### config.mk
export PLATFORM = asap7
export DESIGN_NAME = muldiv_sequencer_flat
export DESIGN_NICKNAME = d
export VERILOG_FILES = /design/src/rtl/muldiv_sequencer_if.sv /design/src/rtl/muldiv_sequencer.sv /design/src/flat_wrapper.sv
export SDC_FILE = /design/constraint.sdc
export NUM_CORES = 1
export LEC_CHECK = 0
export BUFFER_PORTS_ARGS = -buffer_cell BUFx4_ASAP7_75t_R
export CAP_MARGIN = 20
export CORE_MARGIN = 2.5
export CORE_UTILIZATION = 55
export CORNER = WC
export CTS_BUF_LIST = BUFx8_ASAP7_75t_R
export DETAILED_ROUTE_END_ITERATION = 16
export PLACE_DENSITY = 0.75
export REMOVE_ABC_BUFFERS = 1
export SETUP_SLACK_MARGIN = 2.0
export SYNTH_ARGS = -nofsm -noshare
export SYNTH_HDL_FRONTEND = slang
export SYNTH_SLANG_ARGS = --single-unit
### constraint.sdc
# times in ps, capacitances in fF
create_clock -name clk -period 2640 [get_ports clk]
set_clock_uncertainty 15 [all_clocks]
set_input_delay 660 -clock clk [delete_from_list [all_inputs] [get_ports clk]]
set_output_delay 660 -clock clk [all_outputs]
set_load 5 [all_outputs]
### src/rtl/muldiv_sequencer_if.sv
// Request/response bundle between the decode stage and the multiply/divide sequencer.
// The master side issues requests and HI/LO moves; the slave side owns HI/LO.
interface muldiv_sequencer_if;
    logic        start;
    logic [1:0]  op;
    logic [31:0] a;
    logic [31:0] b;
    logic        abort;
    logic        mthi;
    logic        mtlo;
    logic [31:0] hi;
    logic [31:0] lo;
    logic        busy;
    logic        done;

    modport master (
        output start, op, a, b, abort, mthi, mtlo,
        input  hi, lo, busy, done
    );

    modport slave (
        input  start, op, a, b, abort, mthi, mtlo,
        output hi, lo, busy, done
    );
endinterface

### src/rtl/muldiv_sequencer.sv
// Iterative MULT/MULTU/DIV/DIVU unit owning HI/LO: one shared 32-bit adder,
// 32 shift-add or restoring-divide steps, then a sign fix-up cycle.
module muldiv_sequencer (
    input  logic              clk,
    input  logic              reset,
    muldiv_sequencer_if.slave bus
);
    localparam int         ITER = 32;
    localparam logic [4:0] LAST = 5'(ITER - 1);

    typedef enum logic [1:0] {
        IDLE = 2'd0,
        RUN  = 2'd1,
        SIGN = 2'd2
    } state_t;

    state_t      r_state;
    state_t      w_state_next;

    logic [4:0]  r_cnt;
    logic        r_is_div;
    logic [31:0] r_mcand;
    logic [31:0] r_upper;
    logic [31:0] r_lower;
    logic [31:0] r_a_orig;
    logic        r_neg_q;
    logic        r_neg_r;
    logic        r_divz;
    logic [31:0] r_hi;
    logic [31:0] r_lo;
    logic        r_done;

    logic        w_accept;
    logic        w_iter;
    logic        w_write;
    logic        w_mthi_we;
    logic        w_mtlo_we;

    logic [31:0] w_abs_a;
    logic [31:0] w_abs_b;
    logic        w_signed;

    logic [32:0] w_rem_sh;
    logic [31:0] w_add_x;
    logic [31:0] w_add_y;
    logic        w_add_cin;
    logic [32:0] w_sum;
    logic        w_fits;

    logic [63:0] w_prod;
    logic [63:0] w_prod_fix;
    logic [31:0] w_quot_fix;
    logic [31:0] w_rem_fix;
    logic [31:0] w_hi_res;
    logic [31:0] w_lo_res;

    assign w_signed = bus.op[0];
    assign w_abs_a  = (w_signed && bus.a[31]) ? (~bus.a + 32'd1) : bus.a;
    assign w_abs_b  = (w_signed && bus.b[31]) ? (~bus.b + 32'd1) : bus.b;

    // Divide reuses the adder as a subtractor (~divisor + 1); the bit shifted
    // out of the remainder decides "fits" together with the carry.
    assign w_rem_sh  = {r_upper, r_lower[31]};
    assign w_add_x   = r_is_div ? w_rem_sh[31:0] : r_upper;
    assign w_add_y   = r_is_div ? ~r_mcand : (r_lower[0] ? r_mcand : 32'd0);
    assign w_add_cin = r_is_div;
    assign w_sum     = {1'b0, w_add_x} + {1'b0, w_add_y} + {32'd0, w_add_cin};
    assign w_fits    = w_rem_sh[32] | w_sum[32];

    assign w_prod     = {r_upper, r_lower};
    assign w_prod_fix = r_neg_q ? (~w_prod + 64'd1) : w_prod;
    assign w_quot_fix = r_neg_q ? (~r_lower + 32'd1) : r_lower;
    assign w_rem_fix  = r_neg_r ? (~r_upper + 32'd1) : r_upper;

    always_comb begin
        w_hi_res = w_prod_fix[63:32];
        w_lo_res = w_prod_fix[31:0];
        if (r_is_div) begin
            if (r_divz) begin
                w_hi_res = r_a_orig;
                w_lo_res = 32'hFFFF_FFFF;
            end else begin
                w_hi_res = w_rem_fix;
                w_lo_res = w_quot_fix;
            end
        end
    end

    always_ff @(posedge clk or posedge reset) begin
        if (reset) begin
            r_state <= IDLE;
        end else begin
            r_state <= w_state_next;
        end
    end

    always_comb begin
        w_state_next = r_state;
        w_accept     = 1'b0;
        w_iter       = 1'b0;
        w_write      = 1'b0;
        w_mthi_we    = 1'b0;
        w_mtlo_we    = 1'b0;
        case (r_state)
            IDLE: begin
                if (bus.start) begin
                    w_accept     = 1'b1;
                    w_state_next = RUN;
                end else begin
                    w_mthi_we = bus.mthi;
                    w_mtlo_we = bus.mtlo;
                end
            end
            RUN: begin
                if (bus.abort) begin
                    w_state_next = IDLE;
                end else begin
                    w_iter = 1'b1;
                    if (r_cnt == LAST) begin
                        w_state_next = SIGN;
                    end
                end
            end
            SIGN: begin
                w_state_next = IDLE;
                if (!bus.abort) begin
                    w_write = 1'b1;
                end
            end
            default: w_state_next = IDLE;
        endcase
    end

    always_ff @(posedge clk or posedge reset) begin
        if (reset) begin
            r_cnt    <= 5'd0;
            r_is_div <= 1'b0;
            r_mcand  <= 32'd0;
            r_upper  <= 32'd0;
            r_lower  <= 32'd0;
            r_a_orig <= 32'd0;
            r_neg_q  <= 1'b0;
            r_neg_r  <= 1'b0;
            r_divz   <= 1'b0;
        end else if (w_accept) begin
            r_cnt    <= 5'd0;
            r_is_div <= bus.op[1];
            r_upper  <= 32'd0;
            r_a_orig <= bus.a;
            r_neg_q  <= w_signed & (bus.a[31] ^ bus.b[31]);
            r_neg_r  <= w_signed & bus.a[31];
            r_divz   <= bus.op[1] & (bus.b == 32'd0);
            // Multiply: a is the multiplicand, b shifts through the low half.
            // Divide: b is the divisor, a shifts through the low half.
            if (bus.op[1]) begin
                r_mcand <= w_abs_b;
                r_lower <= w_abs_a;
            end else begin
                r_mcand <= w_abs_a;
                r_lower <= w_abs_b;
            end
        end else if (w_iter) begin
            r_cnt <= r_cnt + 5'd1;
            if (r_is_div) begin
                r_upper <= w_fits ? w_sum[31:0] : w_rem_sh[31:0];
                r_lower <= {r_lower[30:0], w_fits};
            end else begin
                r_upper <= w_sum[32:1];
                r_lower <= {w_sum[0], r_lower[31:1]};
            end
        end
    end

    always_ff @(posedge clk or posedge reset) begin
        if (reset) begin
            r_hi   <= 32'd0;
            r_lo   <= 32'd0;
            r_done <= 1'b0;
        end else begin
            r_done <= w_write;
            if (w_write) begin
                r_hi <= w_hi_res;
                r_lo <= w_lo_res;
            end else begin
                if (w_mthi_we) begin
                    r_hi <= bus.a;
                end
                if (w_mtlo_we) begin
                    r_lo <= bus.a;
                end
            end
        end
    end

    assign bus.hi   = r_hi;
    assign bus.lo   = r_lo;
    assign bus.done = r_done;
    assign bus.busy = (r_state != IDLE);
endmodule

### src/flat_wrapper.sv
// flat-port wrapper written by rule: the top's interface ports become plain ports
module muldiv_sequencer_flat 
  (clk, reset, bus_start, bus_op, bus_a, bus_b, bus_abort, bus_mthi, bus_mtlo, bus_hi, bus_lo, bus_busy, bus_done);
  muldiv_sequencer_if bus_i ();
  input  logic clk;
  input  logic reset;
  input wire logic [$bits(bus_i.start)-1:0] bus_start;
  input wire logic [$bits(bus_i.op)-1:0] bus_op;
  input wire logic [$bits(bus_i.a)-1:0] bus_a;
  input wire logic [$bits(bus_i.b)-1:0] bus_b;
  input wire logic [$bits(bus_i.abort)-1:0] bus_abort;
  input wire logic [$bits(bus_i.mthi)-1:0] bus_mthi;
  input wire logic [$bits(bus_i.mtlo)-1:0] bus_mtlo;
  output wire logic [$bits(bus_i.hi)-1:0] bus_hi;
  output wire logic [$bits(bus_i.lo)-1:0] bus_lo;
  output wire logic [$bits(bus_i.busy)-1:0] bus_busy;
  output wire logic [$bits(bus_i.done)-1:0] bus_done;
  assign bus_i.start = bus_start;
  assign bus_i.op = bus_op;
  assign bus_i.a = bus_a;
  assign bus_i.b = bus_b;
  assign bus_i.abort = bus_abort;
  assign bus_i.mthi = bus_mthi;
  assign bus_i.mtlo = bus_mtlo;
  assign bus_hi = bus_i.hi;
  assign bus_lo = bus_i.lo;
  assign bus_busy = bus_i.busy;
  assign bus_done = bus_i.done;
  muldiv_sequencer u_core (.clk(clk), .reset(reset), .bus(bus_i));
endmodule
==> reports/results.ini, run 1 <==
[yosys]
synth-async-reset-ratio = 1.00
avgSynthCellArea_sq_um = 0.124
synth-main-ff-cell = DFFASRHQNx1
synth-seq-cells = 204
synth_area_sq_um = 303
yosysSeqAreaShare = 0.255
syn_inst = 2441
synth_warnings = 1
synth.distinct_cells = 43

[clocking]
cts_root_buf = BUFx8
cts_num_sinks = 204
postCtsSetupRepairBufs = 0
clk_latency_ps = 125
htreeDepth = 1
holdBufCountCts = 0
ctsResizeCount = 0
cts.path.max_buffers = 3
clk_pin_slew_ps = 23
cts_buffers = 27
cts_tree = built

[worst_setup_path]
crit_chain = BUFx4 -> OR5x1 -> OR5x2 -> OR5x1 -> OR5x2 -> OR3x2 -> OR3x1 -> AO21x1 -> OR2x2 -> OA211x2 -> AOI21x1
cp_max_fo = 9
crit_arrival_ps = 1404
start_kind = input port
cp_num_buf_inv = 1
cp_top_family = simple AND/OR/NAND/NOR gates
critPathKind = input port to register
end_kind = register
slowest_delay_ps = 122
worstPathRequired_ps = 2709
worst_path_max_delay_cell = OR5x1

[detailed_routing]
post_drt_wl_per_cell_um = 2.91
drtPass1Iterations = 4
drt.antenna.violating_nets = 0
drc = 0
viasPerCell = 8.80
vias = 24800
drtIter0Drc = 772
drt-total-wl_um = 8210

[grt]
grt_pass1_vias = 21600
grt_util_all_layers = 0.117
grt-ovfl-total = 0
grt_pass1_wl_um = 12200
grt_start_max_net_pins = 100

[final_layout]
drive_gt1_frac = 0.348
final_common_cell = AO21x1
nFillCells = 2927
final_area_sq_um = 325
num-nets-final = 2703
final_cell_mix = AO21x1, NAND2x1, DFFASRHQNx1, TIEHIx1, XNOR2x2
n_antenna_cell = 0
syn2layout_area_growth_pct = 7.09

[floorplan]
ios = 138
core_area_sq_um = 544
fp.dieW_um = 28.5
start_util = 0.558
die-area_sq_um = 811
row_count = 86
die-height_um = 28.5

[timing]
setup_viol = 0
fin_crit_ps = 1335
timing.final.crit_share = 0.506
slew_headroom = -0.0571
max_freq_ghz = 0.749
worstMarginPinSlew_ps = 338
hold_viol_final = 0
timing.hold.ws_ps = 80.0
slew_violations = 36
rsz0062_at_grt = false

[placed_design]
place.gp.congestion = 0.611
dp_hpwl_um = 6020
numPortBuffers = 137
place_area_sq_um = 319

[outcome]
violations = slew limit
status = finished, violations left

[power]
vdd_drop_max_v = 0.000758
p_leak_uw = 3.20
power_density_nw_per_um2 = 1810

[min_path]
hold_path_class = register to register

[job]
max-cap-violations = 0

-- synth_stat cells, types with 35 or more instances --
cell type / count / share of area
OR4x1: 45 / 0.015
INVx1: 168 / 0.024
NAND2x1: 210 / 0.061
AND4x1: 50 / 0.017
DFFASRHQNx1: 204 / 0.25
AO21x1: 272 / 0.078
BUFx2: 215 / 0.052
AND3x1: 71 / 0.020
AOI21x1: 56 / 0.022
OR3x1: 114 / 0.033
XNOR2x2: 174 / 0.092
OA211x2: 145 / 0.056
NOR2x1: 103 / 0.030
AND2x2: 111 / 0.032
OR2x2: 60 / 0.017
AOI22x1: 35 / 0.017
OA21x2: 134 / 0.045
OAI21x1: 54 / 0.021
-- report_power, final --
part           switching [uW]  internal [uW]  leakage (uW)  total (uW)
registers                40.9           94.5         0.507         136
logic                     190            200          2.58         392
clock network            29.3           31.6         0.114        61.0
total                     260            326          3.20         589
-- worst register-to-register path: stages (launching register included) --
cell         delay [ps]
DFFASRHQNx1         109
BUFx6f              107
BUFx3               137
AND3x1               77
AO21x1               34
FAx1                 44
OR3x1                69
AO211x2              45
AO21x1               52
AOI211x1             63
AOI21x1              30
BUFx2                85
OAI21x1             105
BUFx2               122
AO211x2              94
OA211x2              40
-- path summary, 6_finish.rpt --
kind	slack (ps)	endpoint	cells after the start	from
max in group asynchronous	1700	u_core.r_upper[31]	4	reset
worst min register to register	80	u_core.r_mcand[31]	1	u_core.r_mcand[31]
min in group asynchronous	566	u_core.bus.lo[7]	2	reset
worst min-delay path	80	u_core.r_mcand[31]	1	u_core.r_mcand[31]
worst max-delay path	1305	u_core.r_mcand[31]	11	bus_a[3]
worst max register to register	1381	u_core.r_upper[30]	15	u_core.r_is_div
-- cell type report --
cell class / count / area [sq um] / area share
Tap cell: 172 / 5.02 / 0.0154
Sequential cell: 204 / 77.3 / 0.238
Timing Repair Buffer: 174 / 17.3 / 0.0532
Tie cell: 204 / 8.92 / 0.0275
Clock inverter: 16 / 1.06 / 0.00328
Multi-Input combinational cell: 1850 / 203 / 0.623
Clock buffer: 30 / 5.25 / 0.0162
Inverter: 168 / 7.48 / 0.0230
-- layer usage --
layer	track usage	vias up	wire length [um]
M7	0	-	0
M6	0	0	0
M5	0.0213	2	231
M4	0.0301	199	1170
M3	0.252	2019	4180
M2	0.261	13800	2630
M1	-	8787	-
-- registers in the layout, summed over array words and instances (netlist names) --
| register | count |
|---|---|
| u_core.r_mcand | 32 |
| u_core.bus.done | 1 |
| u_core.r_cnt | 5 |
| u_core.bus.lo | 32 |
| u_core.r_state | 2 |
| u_core.r_a_orig | 32 |
| u_core.r_neg_q | 1 |
| u_core.r_neg_r | 1 |
| u_core.r_divz | 1 |
| u_core.bus.hi | 32 |
| u_core.r_lower | 32 |
| u_core.r_is_div | 1 |
| u_core.r_upper | 32 |
-- per-stage QoR --
step | setup WS (ps) | setup TNS (ps) | util | power (uW) | std cells
4_1_cts | 1320 | 0 | 0.597 | 584 | 2818
3_5_place_dp | 1192 | 0 | 0.585 | 523 | 2772
3_3_place_gp | 1194 | 0 | 0.585 | 519 | 2772
2_1_floorplan | -567 | -16582 | - | 477 | 2426
6_report | 1305 | 0 | 0.597 | 589 | 2818
5_1_grt | 1308 | 0 | 0.597 | 607 | 2818
-- cell families (layout without fill, tap and decap cells) --
group | count (synthesis) | after routing | synth area share
AND/OR/NAND/NOR | 809 | 809 | 0.246
buffers and inverters | 386 | 388 | 0.0773
flip-flops | 204 | 204 | 0.255
adder cells (fa/ha/maj) | 12 | 12 | 0.00567
AO/OA/AOI/OAI | 823 | 823 | 0.308
other | 1 | 204 | 0.000144
XOR/XNOR | 206 | 206 | 0.109
Power figures use the tool's default switching activity.
==> run 2: changes to the inputs <==
==> constraint.sdc (replaced) <==
# times in ps, capacitances in fF
create_clock -name clk -period 1270 [get_ports clk]
set_clock_uncertainty 15 [all_clocks]
set_input_delay 317.5 -clock clk [delete_from_list [all_inputs] [get_ports clk]]
set_output_delay 317.5 -clock clk [all_outputs]
set_load 5 [all_outputs]
==> run 2 against run 1 <==
  * Sequential share of layout area hardly changed
  * Critical endpoint is now u_core.r_upper[23]
  * Sequential power increased by 110%
  * Combinational power up 110%
  * Largest power group unchanged
  * Global-route usage about the same
  * Die area stayed put
  * Power grew 110%
  * Cell count grew 0.18%
  * Critical path type is now register to register
  * Clock-buffer cell count increased by 4
  * Register-to-register slack got worse by 1200 ps
  * Hold slack gained 4.7 ps
  * Critical path depth up 1
  * The run now ends clean
==> reports/results.ini, run 2 (synthesis results as in run 1) <==
[detailed_routing]
post_drt_wl_per_cell_um = 2.90
viasPerCell = 8.78
vias = 24800
drc = 0
drtPass1Iterations = 5
drt-total-wl_um = 8190
drt.antenna.violating_nets = 0
drtIter0Drc = 754

[final_layout]
drive_gt1_frac = 0.347
syn2layout_area_growth_pct = 7.24
seq_area_sq_um = 77.3
final_core_util = 0.598
nFillCells = 2875
num-nets-final = 2705
final_common_cell = AO21x1
final_area_sq_um = 325
final_cell_mix = AO21x1, NAND2x1, DFFASRHQNx1, TIEHIx1
n_antenna_cell = 0
multiInputGateArea_sq_um = 203

[floorplan]
ios = 138
core_area_sq_um = 544
die-height_um = 28.5
row_count = 86
start_util = 0.558
die-area_sq_um = 811
fp.dieW_um = 28.5

[grt]
grt_start_max_net_pins = 80
grt_util_all_layers = 0.117
grt_pass1_wl_um = 12200
grt_pass1_vias = 21500
grt-ovfl-total = 0

[clocking]
postCtsSetupRepairBufs = 0
clk_latency_ps = 124
htreeDepth = 1
ctsResizeCount = 0
clk_pin_slew_ps = 21
holdBufCountCts = 0
cts.path.max_buffers = 3
cts_num_sinks = 204
cts_root_buf = BUFx8
cts_tree = built
cts_buffers = 27

[worst_setup_path]
cp_top_family = compound AO/OA/AOI/OAI gates
cp_max_fo = 77
crit_chain = BUFx5 -> BUFx5 -> AOI221x1 -> OR3x1 -> OA21x2 -> AO22x1 -> AOI211x1 -> AOI21x1 -> BUFx2 -> OA21x2 -> AO32x1 -> OR3x1
slowest_delay_ps = 144
start_kind = register
end_kind = register
critPathKind = register to register
crit_arrival_ps = 1160
worstPathRequired_ps = 1366
cp_num_buf_inv = 3
worst_path_max_delay_cell = BUFx5

[min_path]
hold_path_class = register to register

[timing]
timing.hold.ws_ps = 84.8
rsz0062_at_grt = false
hold_viol_final = 0
timing.final.crit_share = 0.838
slew_headroom = 0.130
max_freq_ghz = 0.939
fin_crit_ps = 1065
setup_viol = 0
slew_violations = 0
worstMarginPinSlew_ps = 279

[placed_design]
place.gp.congestion = 0.598
dp_hpwl_um = 6060
place_area_sq_um = 319
numPortBuffers = 137

[power]
power_density_nw_per_um2 = 3760
power.total_uw = 1220
vdd_drop_max_v = 0.00151
p_leak_uw = 3.21

[outcome]
status = finished clean

[job]
max-cap-violations = 0

run 2: power breakdown:
group	internal [uW]	leakage (uW)	total (uW)	switching, uW
logic	416	2.58	810	392
registers	196	0.507	285	87.8
clock network	72.5	0.120	130	57.1
run 2: per-stage QoR:
stage	instances	TNS, ps	worst slack [ps]
CTS	2823	0	270
detailed placement	2774	0	196
global placement	2774	0	200
floorplan	2426	-150064	-1937
global route	2823	0	204
finish	2823	0	205
run 2: path summary, 6_finish.rpt:
path                              startpoint            endpoint  slack [ps]  cells past startpoint
setup reg to reg             u_core.r_is_div  u_core.r_upper[23]         205                     12
max in group asynchronous              reset     u_core.bus.done         782                      3
hold reg to reg            u_core.r_mcand[0]   u_core.r_mcand[0]          85                      1
setup / recovery             u_core.r_is_div  u_core.r_upper[23]         205                     12
hold / removal             u_core.r_mcand[0]   u_core.r_mcand[0]          85                      1
min in group asynchronous              reset   u_core.r_lower[6]         243                      2
run 2: per-layer routing:
metal / up-vias / global-route usage / share of wire / routed length [um]
M5: 0 / 0.0256 / 0.034 / 279
M6: 0 / 0 / 0 / 0
M4: 202 / 0.0287 / 0.14 / 1120
M7: - / 0 / 0 / 0
M1: 8794 / - / - / -
M3: 2056 / 0.249 / 0.50 / 4120
M2: 13700 / 0.264 / 0.33 / 2680
run 2: cell type report:
class / instances / area share
tap: 172 / 0.0154
clock buffer: 34 / 0.0183
clock inverter: 15 / 0.00233
timing repair buffer: 176 / 0.0533
multi-input combinational: 1850 / 0.623
inverter: 168 / 0.0230
sequential: 204 / 0.238
tie: 204 / 0.0274
==> run 3: changes to the inputs <==
--- a/config.mk
+++ b/config.mk
@@ -5,6 +5,7 @@
 export SDC_FILE = /design/constraint.sdc
 export NUM_CORES = 1
 export LEC_CHECK = 0
+export ABC_AREA = 1
 export BUFFER_PORTS_ARGS = -buffer_cell BUFx4_ASAP7_75t_R
 export CAP_MARGIN = 20
 export CORE_MARGIN = 2.5
==> constraint.sdc (replaced) <==
# times in ps, capacitances in fF
create_clock -name clk -period 1010 [get_ports clk]
set_clock_uncertainty 15 [all_clocks]
set_input_delay 252.5 -clock clk [delete_from_list [all_inputs] [get_ports clk]]
set_output_delay 252.5 -clock clk [all_outputs]
set_load 5 [all_outputs]
==> run 3 against run 2 <==
  * Combinational power grew 26%
  * Via count shrank 0.51%
  * Maximum frequency grew 13%
  * Global-route usage grew 0.65 points
  * Clock-buffer cell count shrank 1
  * Largest cell class unchanged
  * Highest routed layer is now M6
==> reports/results.ini, run 3 <==
[power]
p_sw_frac = 0.493
p_switching_uw = 736
power_frac_comb = 0.681
p_int_uw = 753
seqPwrFrac = 0.212
power_density_nw_per_um2 = 4530
p_clk_frac = 0.107
p_leak_uw = 3.12
vdd_drop_max_v = 0.00214

[worst_setup_path]
cp_max_fo = 70
reg2reg_to = u_core.r_upper[2]
path_depth = 19
slowest_delay_ps = 115
crit_path_start = u_core.r_is_div
crit_path_end = u_core.r_upper[2]
cp_common_cell = NAND2x1
rr_worst_depth = 19
critPathKind = register to register
worstPathRequired_ps = 1085
worst_path_max_delay_cell = DFFASRHQNx1
end_kind = register
cp_top_family = buffers and inverters
reg2reg_slack_ps = 67
cp_num_buf_inv = 6
r2r_start = u_core.r_is_div
crit_arrival_ps = 1017
start_kind = register
crit_chain = BUFx6f -> BUFx6f -> NOR2x1 -> AO21x1 -> NAND2x1 -> INVx1 -> NOR2x1 -> INVx1 -> NOR2x2 -> NAND2x1 -> INVx1 -> NAND2x1 -> NOR2x1 -> OAI21x1 -> NAND3x2 -> BUFx3 -> NAND2x1 -> AND2x2 -> OAI21x1

[yosys]
yosysSeqAreaShare = 0.254
syn_inst = 2596
avgSynthCellArea_sq_um = 0.117
synthTopCellsByCount = INVx1, NAND2x1, AO21x1
synth_warnings = 1
synth-seq-cells = 204
synthTopCellsByArea = DFFASRHQNx1, NAND2x1, AO21x1
yosysMostFrequentCell = INVx1
synth-main-ff-cell = DFFASRHQNx1
synth_area_sq_um = 304
synth_top_area_share = 0.254
synth.distinct_cells = 42
yosys.area.top_type = DFFASRHQNx1
synth-async-reset-ratio = 1.00

[clocking]
cts_num_sinks = 204
ctsResizeCount = 0
cts_root_buf = BUFx8
clk_latency_ps = 122
holdBufCountCts = 0
clk_pin_slew_ps = 21
cts_tree = built
cts_buffers = 26
postCtsSetupRepairBufs = 0
htreeDepth = 1
cts.path.max_buffers = 3

[detailed_routing]
viasPerCell = 8.15
drt-total-wl_um = 8690
post_drt_wl_per_cell_um = 2.87
drc = 0
drt.antenna.violating_nets = 0
drtIter0Drc = 660
vias = 24700
drtPass1Iterations = 4

[floorplan]
fp.dieW_um = 28.5
die-height_um = 28.5
core_area_sq_um = 544
start_util = 0.559
die-area_sq_um = 814
row_count = 86
ios = 138

[final_layout]
final_common_cell = INVx1
num-nets-final = 2912
final_cell_mix = INVx1, NAND2x1, AO21x1
drive_gt1_frac = 0.213
syn2layout_area_growth_pct = 8.30
n_antenna_cell = 0
instances_no_fill = 3026
nFillCells = 2968

[outcome]
status = finished clean

[placed_design]
place.gp.congestion = 0.624
numPortBuffers = 137
dp.cells = 2982
dp_hpwl_um = 6820

[grt]
grt_pass1_vias = 21600
grt_start_max_net_pins = 71
grt_pass1_wl_um = 12900
grt-ovfl-total = 0
grt_util_all_layers = 0.124

[timing]
worstMarginPinSlew_ps = 283
max_freq_ghz = 1.06
rsz0062_at_grt = false
hold_viol_final = 0
tns_ps = 0
fin_crit_ps = 943
slew_violations = 0
slew_headroom = 0.114
setup_viol = 0
timing.final.crit_share = 0.933

[min_path]
hold_path_class = register to register

[job]
max-cap-violations = 0

[run 3: worst min-delay path by stage]
| stage | slack, ps | to | start | depth (start not counted) |
|---|---|---|---|---|
| after floorplan | 74 | u_core.r_cnt[4] | u_core.r_cnt[4] | 1 |
| after global placement | 77 | u_core.r_cnt[4] | u_core.r_cnt[4] | 1 |
| after detailed placement | 79 | u_core.r_cnt[4] | u_core.r_cnt[4] | 1 |
| after CTS | 79 | u_core.r_cnt[4] | u_core.r_cnt[4] | 1 |
| after global routing | 84 | u_core.r_cnt[4] | u_core.r_cnt[4] | 1 |
| final | 78 | u_core.r_cnt[4] | u_core.r_cnt[4] | 1 |
[run 3: cell type report]
type	count	area, sq um	area share
tap	172	5.02	0.0152
clock inverter	11	0.598	0.00181
timing repair buffer	174	17.4	0.0528
tie	204	8.92	0.0271
multi-input combinational	1876	199	0.604
sequential	204	77.3	0.235
clock buffer	33	5.77	0.0175
inverter	352	15.6	0.0474
[run 3: through the flow]
step | hold slack (ps) | setup WS, ps | instance area, sq um | power [uW] | utilization
after floorplan | 74.0 | -2269 | 301 | 1210 | -
after global placement | 76.9 | 119 | 323 | 1310 | 0.594
after detailed placement | 79.1 | 98.3 | 323 | 1320 | 0.594
after CTS | 79.2 | 96.3 | 330 | 1480 | 0.606
after global routing | 84.0 | 35.2 | 330 | 1540 | 0.606
final | 78.0 | 67.5 | 330 | 1490 | 0.606
[run 3: metal layers]
metal | up-vias | track usage | routed length (um)
M2 | 13500 | 0.271 | 2740
M3 | 2207 | 0.263 | 4340
M1 | 8788 | - | -
M7 | - | 0 | 0
M4 | 186 | 0.0433 | 1350
M6 | 0 | 0 | 4
M5 | 4 | 0.0213 | 250
[run 3: logic make-up after synthesis]
kind of cell | share of synthesized area
fa+ha+maj | 0.00177
simple gates | 0.267
flops | 0.254
compound gates | 0.302
xor+xnor | 0.0827
buf+inv | 0.0920
other cells | 0.000144
[run 3: power by group through the flow]
stage | clock network, uW | registers [uW] | logic [uW]
after floorplan | 0 | 314 | 899
after global placement | 0 | 317 | 996
after detailed placement | 0 | 318 | 1010
after CTS | 159 | 315 | 1010
after global routing | 166 | 319 | 1060
final | 159 | 317 | 1020
